===== src/rtl/srio_pkg.sv =====
// Shared definitions for the SRIO receive-path blocks.
//   - HELLO header FTYPE/TTYPE code points and header field bit positions
//   - route_t: where a classified packet goes
//   - state_t: treq router packet-tracking states
//   - beat_t:  one AXI4-Stream beat payload (tdata/tkeep/tlast/tuser)
//   - classify(): header FTYPE/TTYPE -> route decision
package srio_pkg;

  localparam int DATA_W = 64;
  localparam int KEEP_W = 8;
  localparam int USER_W = 32;

  // HELLO header field positions within the 64-bit header beat.
  localparam int TID_MSB   = 63;
  localparam int TID_LSB   = 56;
  localparam int FTYPE_MSB = 55;
  localparam int FTYPE_LSB = 52;
  localparam int TTYPE_MSB = 51;
  localparam int TTYPE_LSB = 48;
  localparam int SIZE_MSB  = 43;
  localparam int SIZE_LSB  = 36;
  localparam int ADDR_MSB  = 33;
  localparam int ADDR_LSB  = 0;

  localparam logic [3:0] FTYPE_DOORBELL = 4'hA;
  localparam logic [3:0] FTYPE_NWRITE   = 4'h5;
  localparam logic [3:0] FTYPE_SWRITE   = 4'h6;
  localparam logic [3:0] TTYPE_NWRITE   = 4'h4;
  localparam logic [3:0] TTYPE_NWRITE_R = 4'h5;

  typedef enum logic [1:0] {
    ROUTE_DB,
    ROUTE_NW,
    ROUTE_DROP
  } route_t;

  typedef enum logic [1:0] {
    ST_HDR,
    ST_FWD_DB,
    ST_FWD_NW,
    ST_DROP
  } state_t;

  typedef struct packed {
    logic [DATA_W-1:0] data;
    logic [KEEP_W-1:0] keep;
    logic              last;
    logic [USER_W-1:0] user;
  } beat_t;

  // Header classification. The FTYPE code points are passed in so each
  // router instance can be retargeted through its parameters.
  function automatic route_t classify(input logic [3:0] ftype,
                                      input logic [3:0] ttype,
                                      input logic [3:0] db_ftype,
                                      input logic [3:0] nw_ftype,
                                      input logic [3:0] sw_ftype,
                                      input logic       route_sw);
    if (ftype == db_ftype)
      return ROUTE_DB;
    if ((ftype == nw_ftype) && ((ttype == TTYPE_NWRITE) || (ttype == TTYPE_NWRITE_R)))
      return ROUTE_NW;
    if ((ftype == sw_ftype) && route_sw)
      return ROUTE_NW;
    return ROUTE_DROP;
  endfunction

endpackage


===== src/rtl/axis_reg_slice.sv =====
// One-entry AXI4-Stream register slice.
//   aclk, aresetn        : clock, asynchronous active-low reset
//   s_valid/s_ready/s_beat : upstream side; s_ready = slot empty or draining
//   m_valid/m_ready/m_beat : downstream side, fully registered
// Data is held stable while m_valid=1 and m_ready=0; m_valid only drops
// after a completed handshake.
module axis_reg_slice
  import srio_pkg::*;
(
  input  logic  aclk,
  input  logic  aresetn,
  input  logic  s_valid,
  output logic  s_ready,
  input  beat_t s_beat,
  output logic  m_valid,
  input  logic  m_ready,
  output beat_t m_beat
);

  assign s_ready = !m_valid || m_ready;

  // NOTE: sequential state uses non-blocking assignments so every flop
  // samples pre-edge values regardless of process ordering.
  always_ff @(posedge aclk or negedge aresetn) begin
    if (!aresetn) begin
      m_valid <= 1'b0;
      // NOTE: the payload register is reset too so the port shows zeros
      // out of reset; it is a single entry, not a memory array.
      m_beat  <= '0;
    end else if (s_valid && s_ready) begin
      m_valid <= 1'b1;
      m_beat  <= s_beat;
    end else if (m_ready) begin
      m_valid <= 1'b0;
    end
  end

endmodule


===== src/rtl/srio_treq_router.sv =====
// SRIO treq router: classifies each HELLO-format packet on its header beat
// and forwards the whole packet to the doorbell port, the nwrite port, or
// discards it. Keeps saturating per-class packet counters.
//   aclk, aresetn            : clock, asynchronous active-low reset
//   s_axis_treq_*            : treq stream from the SRIO core
//   m_axis_db_*              : doorbell engine stream (registered)
//   m_axis_nw_*              : nwrite/swrite engine stream (registered)
//   db_cnt, nw_cnt, drop_cnt : saturating packet counters
//   drop_pulse               : one-cycle pulse per dropped packet
module srio_treq_router
  import srio_pkg::*;
#(
  parameter logic [3:0] C_DB_FTYPE     = FTYPE_DOORBELL,
  parameter logic [3:0] C_NW_FTYPE     = FTYPE_NWRITE,
  parameter logic [3:0] C_SW_FTYPE     = FTYPE_SWRITE,
  parameter bit         C_ROUTE_SWRITE = 1'b1,
  parameter int         C_CNT_W        = 16
) (
  input  logic               aclk,
  input  logic               aresetn,
  input  logic               s_axis_treq_tvalid,
  output logic               s_axis_treq_tready,
  input  logic [63:0]        s_axis_treq_tdata,
  input  logic [7:0]         s_axis_treq_tkeep,
  input  logic               s_axis_treq_tlast,
  input  logic [31:0]        s_axis_treq_tuser,
  output logic               m_axis_db_tvalid,
  input  logic               m_axis_db_tready,
  output logic [63:0]        m_axis_db_tdata,
  output logic [7:0]         m_axis_db_tkeep,
  output logic               m_axis_db_tlast,
  output logic [31:0]        m_axis_db_tuser,
  output logic               m_axis_nw_tvalid,
  input  logic               m_axis_nw_tready,
  output logic [63:0]        m_axis_nw_tdata,
  output logic [7:0]         m_axis_nw_tkeep,
  output logic               m_axis_nw_tlast,
  output logic [31:0]        m_axis_nw_tuser,
  output logic [C_CNT_W-1:0] db_cnt,
  output logic [C_CNT_W-1:0] nw_cnt,
  output logic [C_CNT_W-1:0] drop_cnt,
  output logic               drop_pulse
);

  state_t state, next_state;
  route_t hdr_route, cur_route;
  beat_t  in_beat, db_beat, nw_beat;
  logic   run;
  logic   db_s_ready, nw_s_ready;
  logic   accept, hdr_accept, db_load, nw_load;

  assign in_beat = '{data: s_axis_treq_tdata, keep: s_axis_treq_tkeep,
                     last: s_axis_treq_tlast, user: s_axis_treq_tuser};

  assign hdr_route = classify(s_axis_treq_tdata[FTYPE_MSB:FTYPE_LSB],
                              s_axis_treq_tdata[TTYPE_MSB:TTYPE_LSB],
                              C_DB_FTYPE, C_NW_FTYPE, C_SW_FTYPE, C_ROUTE_SWRITE);

  // Holds tready low during reset and for the first cycle after release,
  // so no beat is taken before the FSM is known to be in HDR.
  always_ff @(posedge aclk or negedge aresetn) begin
    if (!aresetn) run <= 1'b0;
    else          run <= 1'b1;
  end

  always_ff @(posedge aclk or negedge aresetn) begin
    if (!aresetn) state <= ST_HDR;
    else          state <= next_state;
  end

  // NOTE: every signal assigned here gets a default first, so no path
  // through the case statements can infer a latch.
  always_comb begin
    next_state         = state;
    cur_route          = hdr_route;
    s_axis_treq_tready = 1'b0;

    case (state)
      ST_FWD_DB: cur_route = ROUTE_DB;
      ST_FWD_NW: cur_route = ROUTE_NW;
      ST_DROP:   cur_route = ROUTE_DROP;
      default:   cur_route = hdr_route;
    endcase

    // Only the slot this beat is headed for can stall the input; drops
    // never stall.
    case (cur_route)
      ROUTE_DB: s_axis_treq_tready = run && db_s_ready;
      ROUTE_NW: s_axis_treq_tready = run && nw_s_ready;
      default:  s_axis_treq_tready = run;
    endcase

    if (s_axis_treq_tvalid && s_axis_treq_tready) begin
      if (s_axis_treq_tlast) begin
        next_state = ST_HDR;
      end else if (state == ST_HDR) begin
        case (hdr_route)
          ROUTE_DB: next_state = ST_FWD_DB;
          ROUTE_NW: next_state = ST_FWD_NW;
          default:  next_state = ST_DROP;
        endcase
      end
    end
  end

  assign accept     = s_axis_treq_tvalid && s_axis_treq_tready;
  assign hdr_accept = accept && (state == ST_HDR);
  assign db_load    = accept && (cur_route == ROUTE_DB);
  assign nw_load    = accept && (cur_route == ROUTE_NW);

  always_ff @(posedge aclk or negedge aresetn) begin
    if (!aresetn) begin
      db_cnt     <= '0;
      nw_cnt     <= '0;
      drop_cnt   <= '0;
      drop_pulse <= 1'b0;
    end else begin
      drop_pulse <= hdr_accept && (hdr_route == ROUTE_DROP);
      if (hdr_accept) begin
        case (hdr_route)
          ROUTE_DB: if (db_cnt   != '1) db_cnt   <= db_cnt   + C_CNT_W'(1);
          ROUTE_NW: if (nw_cnt   != '1) nw_cnt   <= nw_cnt   + C_CNT_W'(1);
          default:  if (drop_cnt != '1) drop_cnt <= drop_cnt + C_CNT_W'(1);
        endcase
      end
    end
  end

  axis_reg_slice u_db_slice (
    .aclk    (aclk),
    .aresetn (aresetn),
    .s_valid (db_load),
    .s_ready (db_s_ready),
    .s_beat  (in_beat),
    .m_valid (m_axis_db_tvalid),
    .m_ready (m_axis_db_tready),
    .m_beat  (db_beat)
  );

  axis_reg_slice u_nw_slice (
    .aclk    (aclk),
    .aresetn (aresetn),
    .s_valid (nw_load),
    .s_ready (nw_s_ready),
    .s_beat  (in_beat),
    .m_valid (m_axis_nw_tvalid),
    .m_ready (m_axis_nw_tready),
    .m_beat  (nw_beat)
  );

  assign m_axis_db_tdata = db_beat.data;
  assign m_axis_db_tkeep = db_beat.keep;
  assign m_axis_db_tlast = db_beat.last;
  assign m_axis_db_tuser = db_beat.user;
  assign m_axis_nw_tdata = nw_beat.data;
  assign m_axis_nw_tkeep = nw_beat.keep;
  assign m_axis_nw_tlast = nw_beat.last;
  assign m_axis_nw_tuser = nw_beat.user;

endmodule


===== config.mk =====
export PLATFORM = ihp-sg13g2
export DESIGN_NAME = srio_treq_router
export DESIGN_NICKNAME = d
export VERILOG_FILES = /design/src/rtl/srio_pkg.sv /design/src/rtl/axis_reg_slice.sv /design/src/rtl/srio_treq_router.sv
export SDC_FILE = /design/constraint.sdc
export NUM_CORES = 1
export LEC_CHECK = 0
export BUFFER_PORTS_ARGS = -buffer_cell sg13g2_buf_2
export CAP_MARGIN = 20
export CORE_MARGIN = 20
export CORE_UTILIZATION = 53
export CTS_BUF_LIST = sg13g2_buf_8
export CTS_CLUSTER_DIAMETER = 100
export CTS_CLUSTER_SIZE = 5
export DETAILED_ROUTE_END_ITERATION = 8
export HOLD_SLACK_MARGIN = 0.03
export PLACE_DENSITY = 0.84
export SKIP_CTS_REPAIR_TIMING = 1
export SLEW_MARGIN = 15
export SYNTH_ARGS = -nofsm -noshare
export SYNTH_HDL_FRONTEND = slang
export SYNTH_SLANG_ARGS = --single-unit

===== constraint.sdc =====
create_clock -name aclk -period 1.32 [get_ports aclk]
set_input_delay 0.132 -clock aclk [delete_from_list [all_inputs] [get_ports aclk]]
set_output_delay 0.132 -clock aclk [all_outputs]
set_load 0.02 [all_outputs]

==> results of run 1 <==
## worst max-delay path by stage
stage / startpoint / slack [ps] / cells after the start / to
after detailed placement: s_axis_treq_tdata[53] / -100 / 8 / u_nw_slice.m_beat[54]
after global routing: u_nw_slice.m_valid / -60 / 7 / s_axis_treq_tready
final: u_nw_slice.m_valid / 30 / 7 / s_axis_treq_tready
after global placement: s_axis_treq_tdata[53] / -90 / 7 / u_db_slice.m_beat[51]
after floorplan: db_cnt[3] / 130 / 5 / db_cnt[14]
after CTS: state[1] / -80 / 6 / s_axis_treq_tready
## worst max-delay path, cell delays in order (launching register included)
cell	delay [ps]
dfrbpq_1	220
nor2b_2	160
nor2_2	50
o21ai_1	70
buf_1	110
o21ai_1	60
and2_1	100
buf_2	110
## cells by family (layout without fill, tap and decap cells)
group	count (synthesis)	in the layout	synth area share (%)
buffers and inverters	51	659	3.759
AND/OR/NAND/NOR	140	140	7.113
AO/OA/AOI/OAI	20	20	1.002
other	1	1	0.03676
flip-flops	264	264	65.51
XOR/XNOR	35	35	2.573
multiplexers	217	217	20.01
## cell type report
class	count	area, sq um
clock buffer	65	1533
clock inverter	1	5.443
fill	1337	9633
inverter	18	97.98
multi-input combinational	412	6091
sequential	264	12930
tie	1	7.258
timing repair buffer	575	6078
## through the flow
stage / setup TNS, ps / cells / instance area (sq um) / util, % / hold slack, ps
after floorplan: 0 / 728 / 19740 / - / 215.7
after global placement: -7003 / 1189 / 23920 / 65.75 / 277.9
after detailed placement: -5555 / 1190 / 23930 / 65.77 / 282.6
after CTS: -179.0 / 1256 / 25470 / 70.00 / 15.04
after global routing: -157.3 / 1336 / 26750 / 73.52 / 28.23
final: 0 / 1336 / 26750 / 73.52 / 40.52
## layer usage
| metal | GRT usage (%) | share of wire (%) |
|---|---|---|
| Metal5 | 0 | 0 |
| Metal4 | 0.07227 | 2.4 |
| Metal3 | 17.21 | 44 |
| Metal2 | 25.81 | 54 |
## state kept, by name, indices dropped and copies added, names as in the netlist, 2 cells and up
register / count
db_cnt: 16
drop_cnt: 16
nw_cnt: 16
state: 2
u_db_slice.m_beat: 105
u_nw_slice.m_beat: 105
## where the power goes
part | switching [mW] | internal (mW)
registers | 1.37 | 15.4
clock network | 2.25 | 3.60
logic | 4.36 | 4.01
## layout by cell type (no fill, tap or decap), types with 4 or more instances in the layout
master	instances
buf_2	392
dfrbpq_1	264
mux2_1	210
buf_8	86
buf_1	71
dlygate4sd3_1	71
nor2_1	25
xor2_1	24
nor3_1	20
inv_1	19
buf_4	18
nand2_1	17
nand4_1	16
nand3_1	11
xnor2_1	11
nand2b_1	8
o21ai_1	8
nor4_2	7
mux2_2	7
nor2b_1	6
a21oi_1	6
nor4_1	5
nor3_2	4
==> impl_metrics.py, run 1 <==
metrics = {
    "clock_tree": {
        "clk_pin_slew_worst_paths_ps": 30,
        "clkSinkCount": 264,
        "max-clock-path-buffers": 3,
        "cts_made_buffers": 62,
        "cts_max_level": 3,
        "clock_latency_ps": 290,
        "cts_tree": "built",
        "cts_root_buf": "buf_8",
    },
    "routing": {
        "metal2_length_um": 26640,
        "first_pass_iters": 4,
        "wl_per_cell_um": 36.92,
        "routed-wl-metal4_um": 1197,
        "drt-initial-drc-count": 424,
        "vias": 8077,
        "drc": 0,
        "via_per_inst": 6.046,
        "antenna_left": 0,
        "drt_wl_total_um": 49330,
        "dr_wl_metal3_um": 21500,
    },
    "floorplanning": {
        "fp.dieH_um": 233,
        "die_x_um": 233,
        "row_count": 50,
        "die-area_sq_mm": 0.05429,
        "nWellTaps": 0,
        "core-area_sq_mm": 0.03638,
        "initial_core_util_pct": 54.27,
        "io_pins": 372,
    },
    "setup_path": {
        "critPathRequiredTime_ps": 1190,
        "start_kind": "flop",
        "crit_type": "flop to primary output",
        "r2r-end": "u_db_slice.m_beat[23]",
        "r2r_start": "run",
        "critPathCaptureType": "primary output",
        "critPathArrivalTime_ps": 1160,
        "reg2reg_depth": 7,
        "r2r_slack_ps": 40,
        "crit_path_max_fanout": 3,
    },
    "logic_synthesis": {
        "ys_seq_area_share_pct": 65.51,
        "synthDistinctLibCells": 35,
        "syn_area_sq_mm": 0.01974,
        "synth.most_common_cell": "dfrbpq_1",
        "synth_top_area_share_pct": 65.51,
        "synth_area_leaders": "dfrbpq_1 (66%), mux2_1 (19%), xor2_1 (1.8%)",
        "syn_inst": 728,
        "synth_flop_cell": "dfrbpq_1",
        "synth.largest_area_cell": "dfrbpq_1",
        "yosys-top-cells-count": "dfrbpq_1 (264), mux2_1 (210), nor2_1 (26), xor2_1 (24), nor3_1 (21)",
        "syn-num-nets": 838,
        "post_synth.cell_area_avg_sq_um": 27.12,
        "yosysWarningCount": 1,
        "ys_ff_latch": 264,
    },
    "grt": {
        "grt_max_degree": 9,
        "grt_pass1_wl_um": 65570,
        "antenna_found_initial": 0,
        "grt_usage_pct": 10.54,
        "grt_overflow": 0,
        "grt_pass1_vias": 8144,
    },
    "finish": {
        "num_antenna_cells": 0,
        "drive_gt1_share_pct": 39.30,
        "syn2layout_area_growth_pct": 35.47,
        "nets": 1444,
    },
    "job": {
        "cap_violations": 0,
    },
    "worst_hold_path": {
        "hp-start": "s_axis_treq_tdata[60]",
        "hold_depth": 2,
        "min_path_type": "input pin to flop",
        "worst_hold_path.endpoint": "u_nw_slice.m_beat[101]",
    },
    "timing": {
        "slew_headroom_pct": 90.33,
        "fanout_violations": 0,
        "hold_viol": 0,
        "timing.final.crit_share_pct": 97.90,
        "layout_setup_ws_ps": 27.69,
        "skew_ps": 7.103,
        "slew_violations": 0,
        "post-route-min-period_ps": 1292,
        "grt_setup_unrepaired": "yes",
        "setup_viol": 0,
        "fmaxAchievable_mhz": 773.8,
        "tightest_slew_ps": 242.5,
    },
    "place": {
        "io_buffer_count": 371,
        "routabilityCongestion": 0.6221,
        "post-place-ws_ps": -99.76,
        "hpwlAfterDp_um": 35270,
    },
    "outcome": {
        "status": "finished clean",
    },
    "power_and_ir_drop": {
        "power.density_mw_per_mm2": 1157,
        "vdd_drop_max_mv": 19.08,
        "p_leak_nw": 874.1,
        "finalPower_mw": 30.96,
    },
}
Note: power is estimated with default switching activity, not from simulation.
==> run 2: changes to the inputs <==
Settings changed: BUFFER_PORTS_ARGS -buffer_cell sg13g2_buf_2 to default, CORE_MARGIN 20 to default, CORE_UTILIZATION 53 to 60, DONT_BUFFER_PORTS from default to 1, PLACE_DENSITY 0.84 to 0.8.
==> impl_metrics.py, run 2 (synthesis results as in run 1) <==
metrics = {
    "routing": {
        "wl_per_cell_um": 46.15,
        "first_pass_iters": 4,
        "drt_wl_total_um": 45870,
        "drc": 0,
        "vias": 7305,
        "via_per_inst": 7.349,
        "antenna_left": 0,
        "drt-initial-drc-count": 434,
    },
    "floorplanning": {
        "row_count": 47,
        "io_pins": 372,
        "initial_core_util_pct": 61.41,
        "die-area_sq_mm": 0.04683,
        "nWellTaps": 0,
        "fp.dieH_um": 216.4,
        "die_x_um": 216.4,
        "core-area_sq_mm": 0.03215,
    },
    "power_and_ir_drop": {
        "finalPower_mw": 28.60,
        "clkPwrFrac_pct": 20.4,
        "switching_share_pct": 25.76,
        "intPower_mw": 21.23,
        "vdd_drop_max_mv": 15.35,
        "power.density_mw_per_mm2": 1209,
        "power_frac_seq_pct": 67.2,
        "comb_power_share_pct": 12.4,
        "switching_power_mw": 7.366,
        "p_leak_nw": 773.5,
    },
    "timing": {
        "grt_setup_unrepaired": "yes",
        "fmaxAchievable_mhz": 766.7,
        "timing.final.crit_share_pct": 98.81,
        "skew_ps": 6.418,
        "tightest_slew_ps": 665.2,
        "slew_violations": 0,
        "final.setup.tns_ps": 0,
        "slew_headroom_pct": 73.47,
        "setup_viol": 0,
        "post-route-min-period_ps": 1304,
        "fanout_violations": 0,
        "hold_viol": 7,
        "whs_ps": -38.98,
    },
    "grt": {
        "grt_pass1_wl_um": 57510,
        "grt_overflow": 0,
        "grt_pass1_vias": 6758,
        "grt_max_degree": 265,
        "grt_usage_pct": 10.77,
        "antenna_found_initial": 0,
    },
    "clock_tree": {
        "clkSinkCount": 264,
        "cts_root_buf": "buf_8",
        "cts_max_level": 3,
        "max-clock-path-buffers": 3,
        "clock_latency_ps": 290,
        "clk_pin_slew_worst_paths_ps": 30,
        "cts_tree": "built",
        "cts_made_buffers": 62,
    },
    "outcome": {
        "violations": "negative hold slack",
        "status": "finished with violations",
    },
    "finish": {
        "top_regs": "u_db_slice.m_beat: 105 flops, u_nw_slice.m_beat: 105 flops",
        "final_common_cell": "dfrbpq_1",
        "post-route-util_pct": 73.60,
        "drive_gt1_share_pct": 13.18,
        "nets": 1102,
        "num-fill-cells": 1054,
        "num_antenna_cells": 0,
        "syn2layout_area_growth_pct": 19.86,
        "layout_common_cells": "dfrbpq_1 (261), mux2_1 (210), dlygate4sd3_1 (110), buf_1 (90), buf_8 (73)",
    },
    "setup_path": {
        "critPathCaptureType": "flop",
        "crit_type": "flop to flop",
        "critPathArrivalTime_ps": 1470,
        "critPathRequiredTime_ps": 1480,
        "start_kind": "flop",
        "crit_path_max_fanout": 8,
    },
    "job": {
        "cap_violations": 0,
    },
    "place": {
        "hpwlAfterDp_um": 30420,
        "io_buffer_count": 0,
        "routabilityCongestion": 0.6414,
    },
    "worst_hold_path": {
        "min_path_type": "input pin to async pin",
    },
}
run 2: final timing paths:
| check | startpoint | end | slack (ps) | cells past startpoint |
|---|---|---|---|---|
| worst min-delay path | aresetn | drop_cnt[2] | -40 | 0 |
| worst max-delay path | state[0] | u_nw_slice.m_beat[93] | 20 | 7 |
| max in group asynchronous | aresetn | nw_cnt[5] | 840 | 0 |
| worst min register to register | db_cnt[9] | db_cnt[9] | 310 | 1 |
| min in group aclk | s_axis_treq_tvalid | nw_cnt[12] | 60 | 3 |
| worst max register to register | state[0] | u_nw_slice.m_beat[93] | 20 | 7 |
run 2: area by class of cell:
| class | count | area, sq um | area share (%) |
|---|---|---|---|
| Clock inverter | 1 | 5.443 | 0.02300 |
| Clock buffer | 65 | 1533 | 6.479 |
| Sequential cell | 264 | 12940 | 54.68 |
| Tie cell | 1 | 7.258 | 0.03067 |
| Inverter | 18 | 97.98 | 0.4140 |
| Timing Repair Buffer | 233 | 2945 | 12.44 |
| Multi-Input combinational cell | 412 | 6136 | 25.93 |
run 2: per-stage QoR:
stage,worst slack (ps),instances,area [sq um]
finish,15.67,994,23660
global route,-62.63,994,23660
CTS,-132.6,871,21690
detailed placement,-33.28,805,20150
global placement,11.77,805,20150
floorplan,132.9,728,19740
run 2: power groups by stage:
stage                     combinational, mW  clock, mW  sequential [mW]
after global routing                   3.79       6.15             19.4
after floorplan                        2.50          0             18.2
final                                  3.55       5.83             19.2
after detailed placement               3.07          0             19.1
after CTS                              3.09       5.75             19.1
after global placement                 2.88          0             19.1
run 2: worst max-delay path, cell delays in order, from the launching register on:
cell and delay [ps]:
dfrbpq_2 200, buf_1 70, nor2_1 110, o21ai_1 110, nor2_2 120, buf_8 120
buf_1 210, mux2_1 230
run 2: per-layer routing:
layer   global-route usage (%)  routed length (um)
Metal2                   25.48               24130
Metal5                       0                  26
Metal4                       0                1098
Metal3                   18.32               20620
==> run 3: changes to the inputs <==
Settings changed: ABC_AREA from default to 1.
==> impl_metrics.py, run 3 <==
metrics = {
    "outcome": {
        "status": "finished with violations",
        "violations": "negative hold slack, negative setup slack",
    },
    "logic_synthesis": {
        "synth.most_common_cell": "nand2_1",
        "ys_seq_area_share_pct": 64.16,
        "syn_inst": 1147,
        "synth_area_leaders": "dfrbpq_1 (64%), nand2_1 (11%), o21ai_1 (9.7%)",
        "yosysWarningCount": 1,
        "syn-num-nets": 1257,
        "synth_flop_cell": "dfrbpq_1",
        "synth.largest_area_cell": "dfrbpq_1",
        "syn_area_sq_mm": 0.02016,
        "synth_compound_area_share_pct": 10.17,
        "synth_comb_area_leader": "simple AND/OR/NAND/NOR gates",
        "synthDistinctLibCells": 25,
        "post_synth.cell_area_avg_sq_um": 17.57,
        "synth-xor-area-share_pct": 2.160,
        "ys_ff_latch": 264,
        "synthSimpleGateAreaFrac_pct": 17.07,
        "synth_top_area_share_pct": 64.16,
        "synth.area.mux_share_pct": 0,
        "yosys-top-cells-count": "nand2_1 (314), dfrbpq_1 (264), o21ai_1 (215), inv_1 (129), nand3_1 (51)",
    },
    "setup_path": {
        "critPathArrivalTime_ps": 2160,
        "crit_type": "flop to flop",
        "crit_path_max_fanout": 8,
        "r2r_start": "drop_cnt[0]",
        "start_kind": "flop",
        "critPathCaptureType": "flop",
        "critPathRequiredTime_ps": 1490,
        "worstSetupStartpoint": "drop_cnt[0]",
    },
    "clock_tree": {
        "clock_latency_ps": 300,
        "cts_max_level": 3,
        "cts_made_buffers": 62,
        "clk_pin_slew_worst_paths_ps": 30,
        "max-clock-path-buffers": 3,
        "cts_tree": "built",
        "cts_root_buf": "buf_8",
        "clkSinkCount": 264,
    },
    "routing": {
        "vias": 10640,
        "antenna_left": 0,
        "first_pass_iters": 4,
        "drt_wl_total_um": 62230,
        "drc": 0,
        "drt-initial-drc-count": 1002,
        "wl_per_cell_um": 40.70,
        "via_per_inst": 6.961,
    },
    "grt": {
        "grt_pass1_vias": 8387,
        "grt_max_degree": 265,
        "grt_pass1_wl_um": 64340,
        "antenna_found_initial": 0,
        "grt_usage_pct": 11.65,
        "grt_overflow": 0,
    },
    "timing": {
        "layout_setup_ws_ps": -668.8,
        "skew_ps": 16.24,
        "timing.final.crit_share_pct": 150.7,
        "setup_viol": 259,
        "slew_violations": 0,
        "post-route-min-period_ps": 1989,
        "grt_setup_unrepaired": "yes",
        "tightest_slew_ps": 489.7,
        "fanout_violations": 0,
        "hold_viol": 7,
        "fmaxAchievable_mhz": 502.8,
        "slew_headroom_pct": 80.47,
        "whs_ps": -40.12,
    },
    "floorplanning": {
        "initial_core_util_pct": 60.75,
        "fp.dieH_um": 218.3,
        "io_pins": 372,
        "die_x_um": 218.3,
        "nWellTaps": 0,
        "core-area_sq_mm": 0.03318,
        "row_count": 48,
        "die-area_sq_mm": 0.04765,
    },
    "power_and_ir_drop": {
        "finalPower_mw": 31.75,
        "vdd_drop_max_mv": 16.76,
        "switching_share_pct": 29.57,
        "switching_power_mw": 9.391,
        "clkPwrFrac_pct": 19.3,
        "comb_power_share_pct": 20.1,
        "power_frac_seq_pct": 60.6,
        "p_leak_nw": 631.7,
        "power.density_mw_per_mm2": 1099,
        "intPower_mw": 22.36,
    },
    "place": {
        "hpwlAfterDp_um": 33070,
        "post-place-ws_ps": -279.9,
        "io_buffer_count": 0,
        "post-place-cells": 1286,
        "routabilityCongestion": 0.5916,
    },
    "finish": {
        "drive_gt1_share_pct": 27.86,
        "syn2layout_area_growth_pct": 43.30,
        "num-fill-cells": 750,
        "final_common_cell": "dfrbpq_1",
        "nets": 1621,
        "num_antenna_cells": 0,
        "top_regs": "u_db_slice.m_beat: 105 flops, u_nw_slice.m_beat: 105 flops",
        "finish.cell_count_without_fillers": 1529,
        "layout_common_cells": "dfrbpq_1 (251), o21ai_1 (215), nand2_2 (175), nand2_1 (147), inv_1 (141)",
    },
    "job": {
        "cap_violations": 0,
    },
    "worst_hold_path": {
        "min_path_type": "input pin to async pin",
    },
}
==> run 3: changes by cell type after synthesis, moves of 6 or more <==
cell     previous run  this run
nand3_1            11        51
nor3_1             21         6
nand2_1            18       314
nand4_1            16         3
xor2_1             24        13
nor4_2              7         0
o21ai_1             8       215
nand2_2             1         8
mux2_2              7         0
inv_1              18       129
buf_2              11        47
buf_8              11         2
mux2_1            210         0
xnor2_1            11        17
==> run 3: final cells by class <==
| cell class | count | area [sq um] | share of cell area [%] |
|---|---|---|---|
| flip-flops and latches | 264 | 12960 | 44.85 |
| repair buffers | 361 | 6969 | 24.13 |
| multi-input cells | 692 | 6610 | 22.88 |
| clock buffers | 65 | 1533 | 5.307 |
| inverters | 129 | 718.5 | 2.487 |
| clock inverters | 17 | 92.53 | 0.3203 |
| tie cells | 1 | 7.258 | 0.02512 |
==> run 3: critical path: stages, from the launching register on <==
cell and delay, ps:
dfrbpq_2 200, nand2_2 70, nor2b_2 110, nand2_2 90, nor2b_2 90, nand3_1 140
nor2b_2 110, nand2_2 100, nor2b_2 130, nand2_2 110, nor3_2 110, nand3_1 210
nand2_2 130, buf_8 120, nand2_1 80, nand2_1 60
==> run 3: final timing paths <==
check,end,slack [ps],depth (start not counted)
hold / removal,nw_cnt[8],-40,0
hold reg to reg,state[1],350,2
setup reg to reg,drop_cnt[5],-670,15
setup / recovery,drop_cnt[5],-670,15
min in group aclk,u_db_slice.m_beat[93],70,3
max in group asynchronous,nw_cnt[7],900,1
==> run 3: stage by stage <==
step           setup TNS (ps)  hold WS [ps]  utilization [%]  cell area [sq um]
2_1_floorplan          -17750         211.2                -              21830
3_3_place_gp           -25820         217.3            67.43              22370
3_5_place_dp           -45530         219.6            67.43              22370
4_1_cts                -23110        -99.13            72.33              24000
5_1_grt                -73300         8.351            87.06              28890
6_report               -44530        -40.12            87.06              28890
==> run 3: cells by family (layout without fill, tap and decap cells) <==
family / after synthesis / in the layout
other cells: 1 / 1
flops: 264 / 264
simple gates: 437 / 437
xor+xnor: 30 / 30
buf+inv: 190 / 572
compound gates: 225 / 225
==> run 3: power by group through the flow <==
stage                     Sequential [mW]  Combinational (mW)  Clock, mW
after detailed placement             19.0                3.62          0
after global placement               19.0                3.34          0
final                                19.2                6.40       6.13
after global routing                 19.4                6.79       6.39
after floorplan                      18.1                3.14          0
after CTS                            19.0                3.63       5.89
==> run 3: routing by layer <==
layer	track usage [%]	vias to the layer above	wire, um
Metal4	0.1386	12	5308
Metal5	0	-	62
Metal2	28.91	5293	32140
Metal1	-	4620	-
Metal3	18.63	719	24720
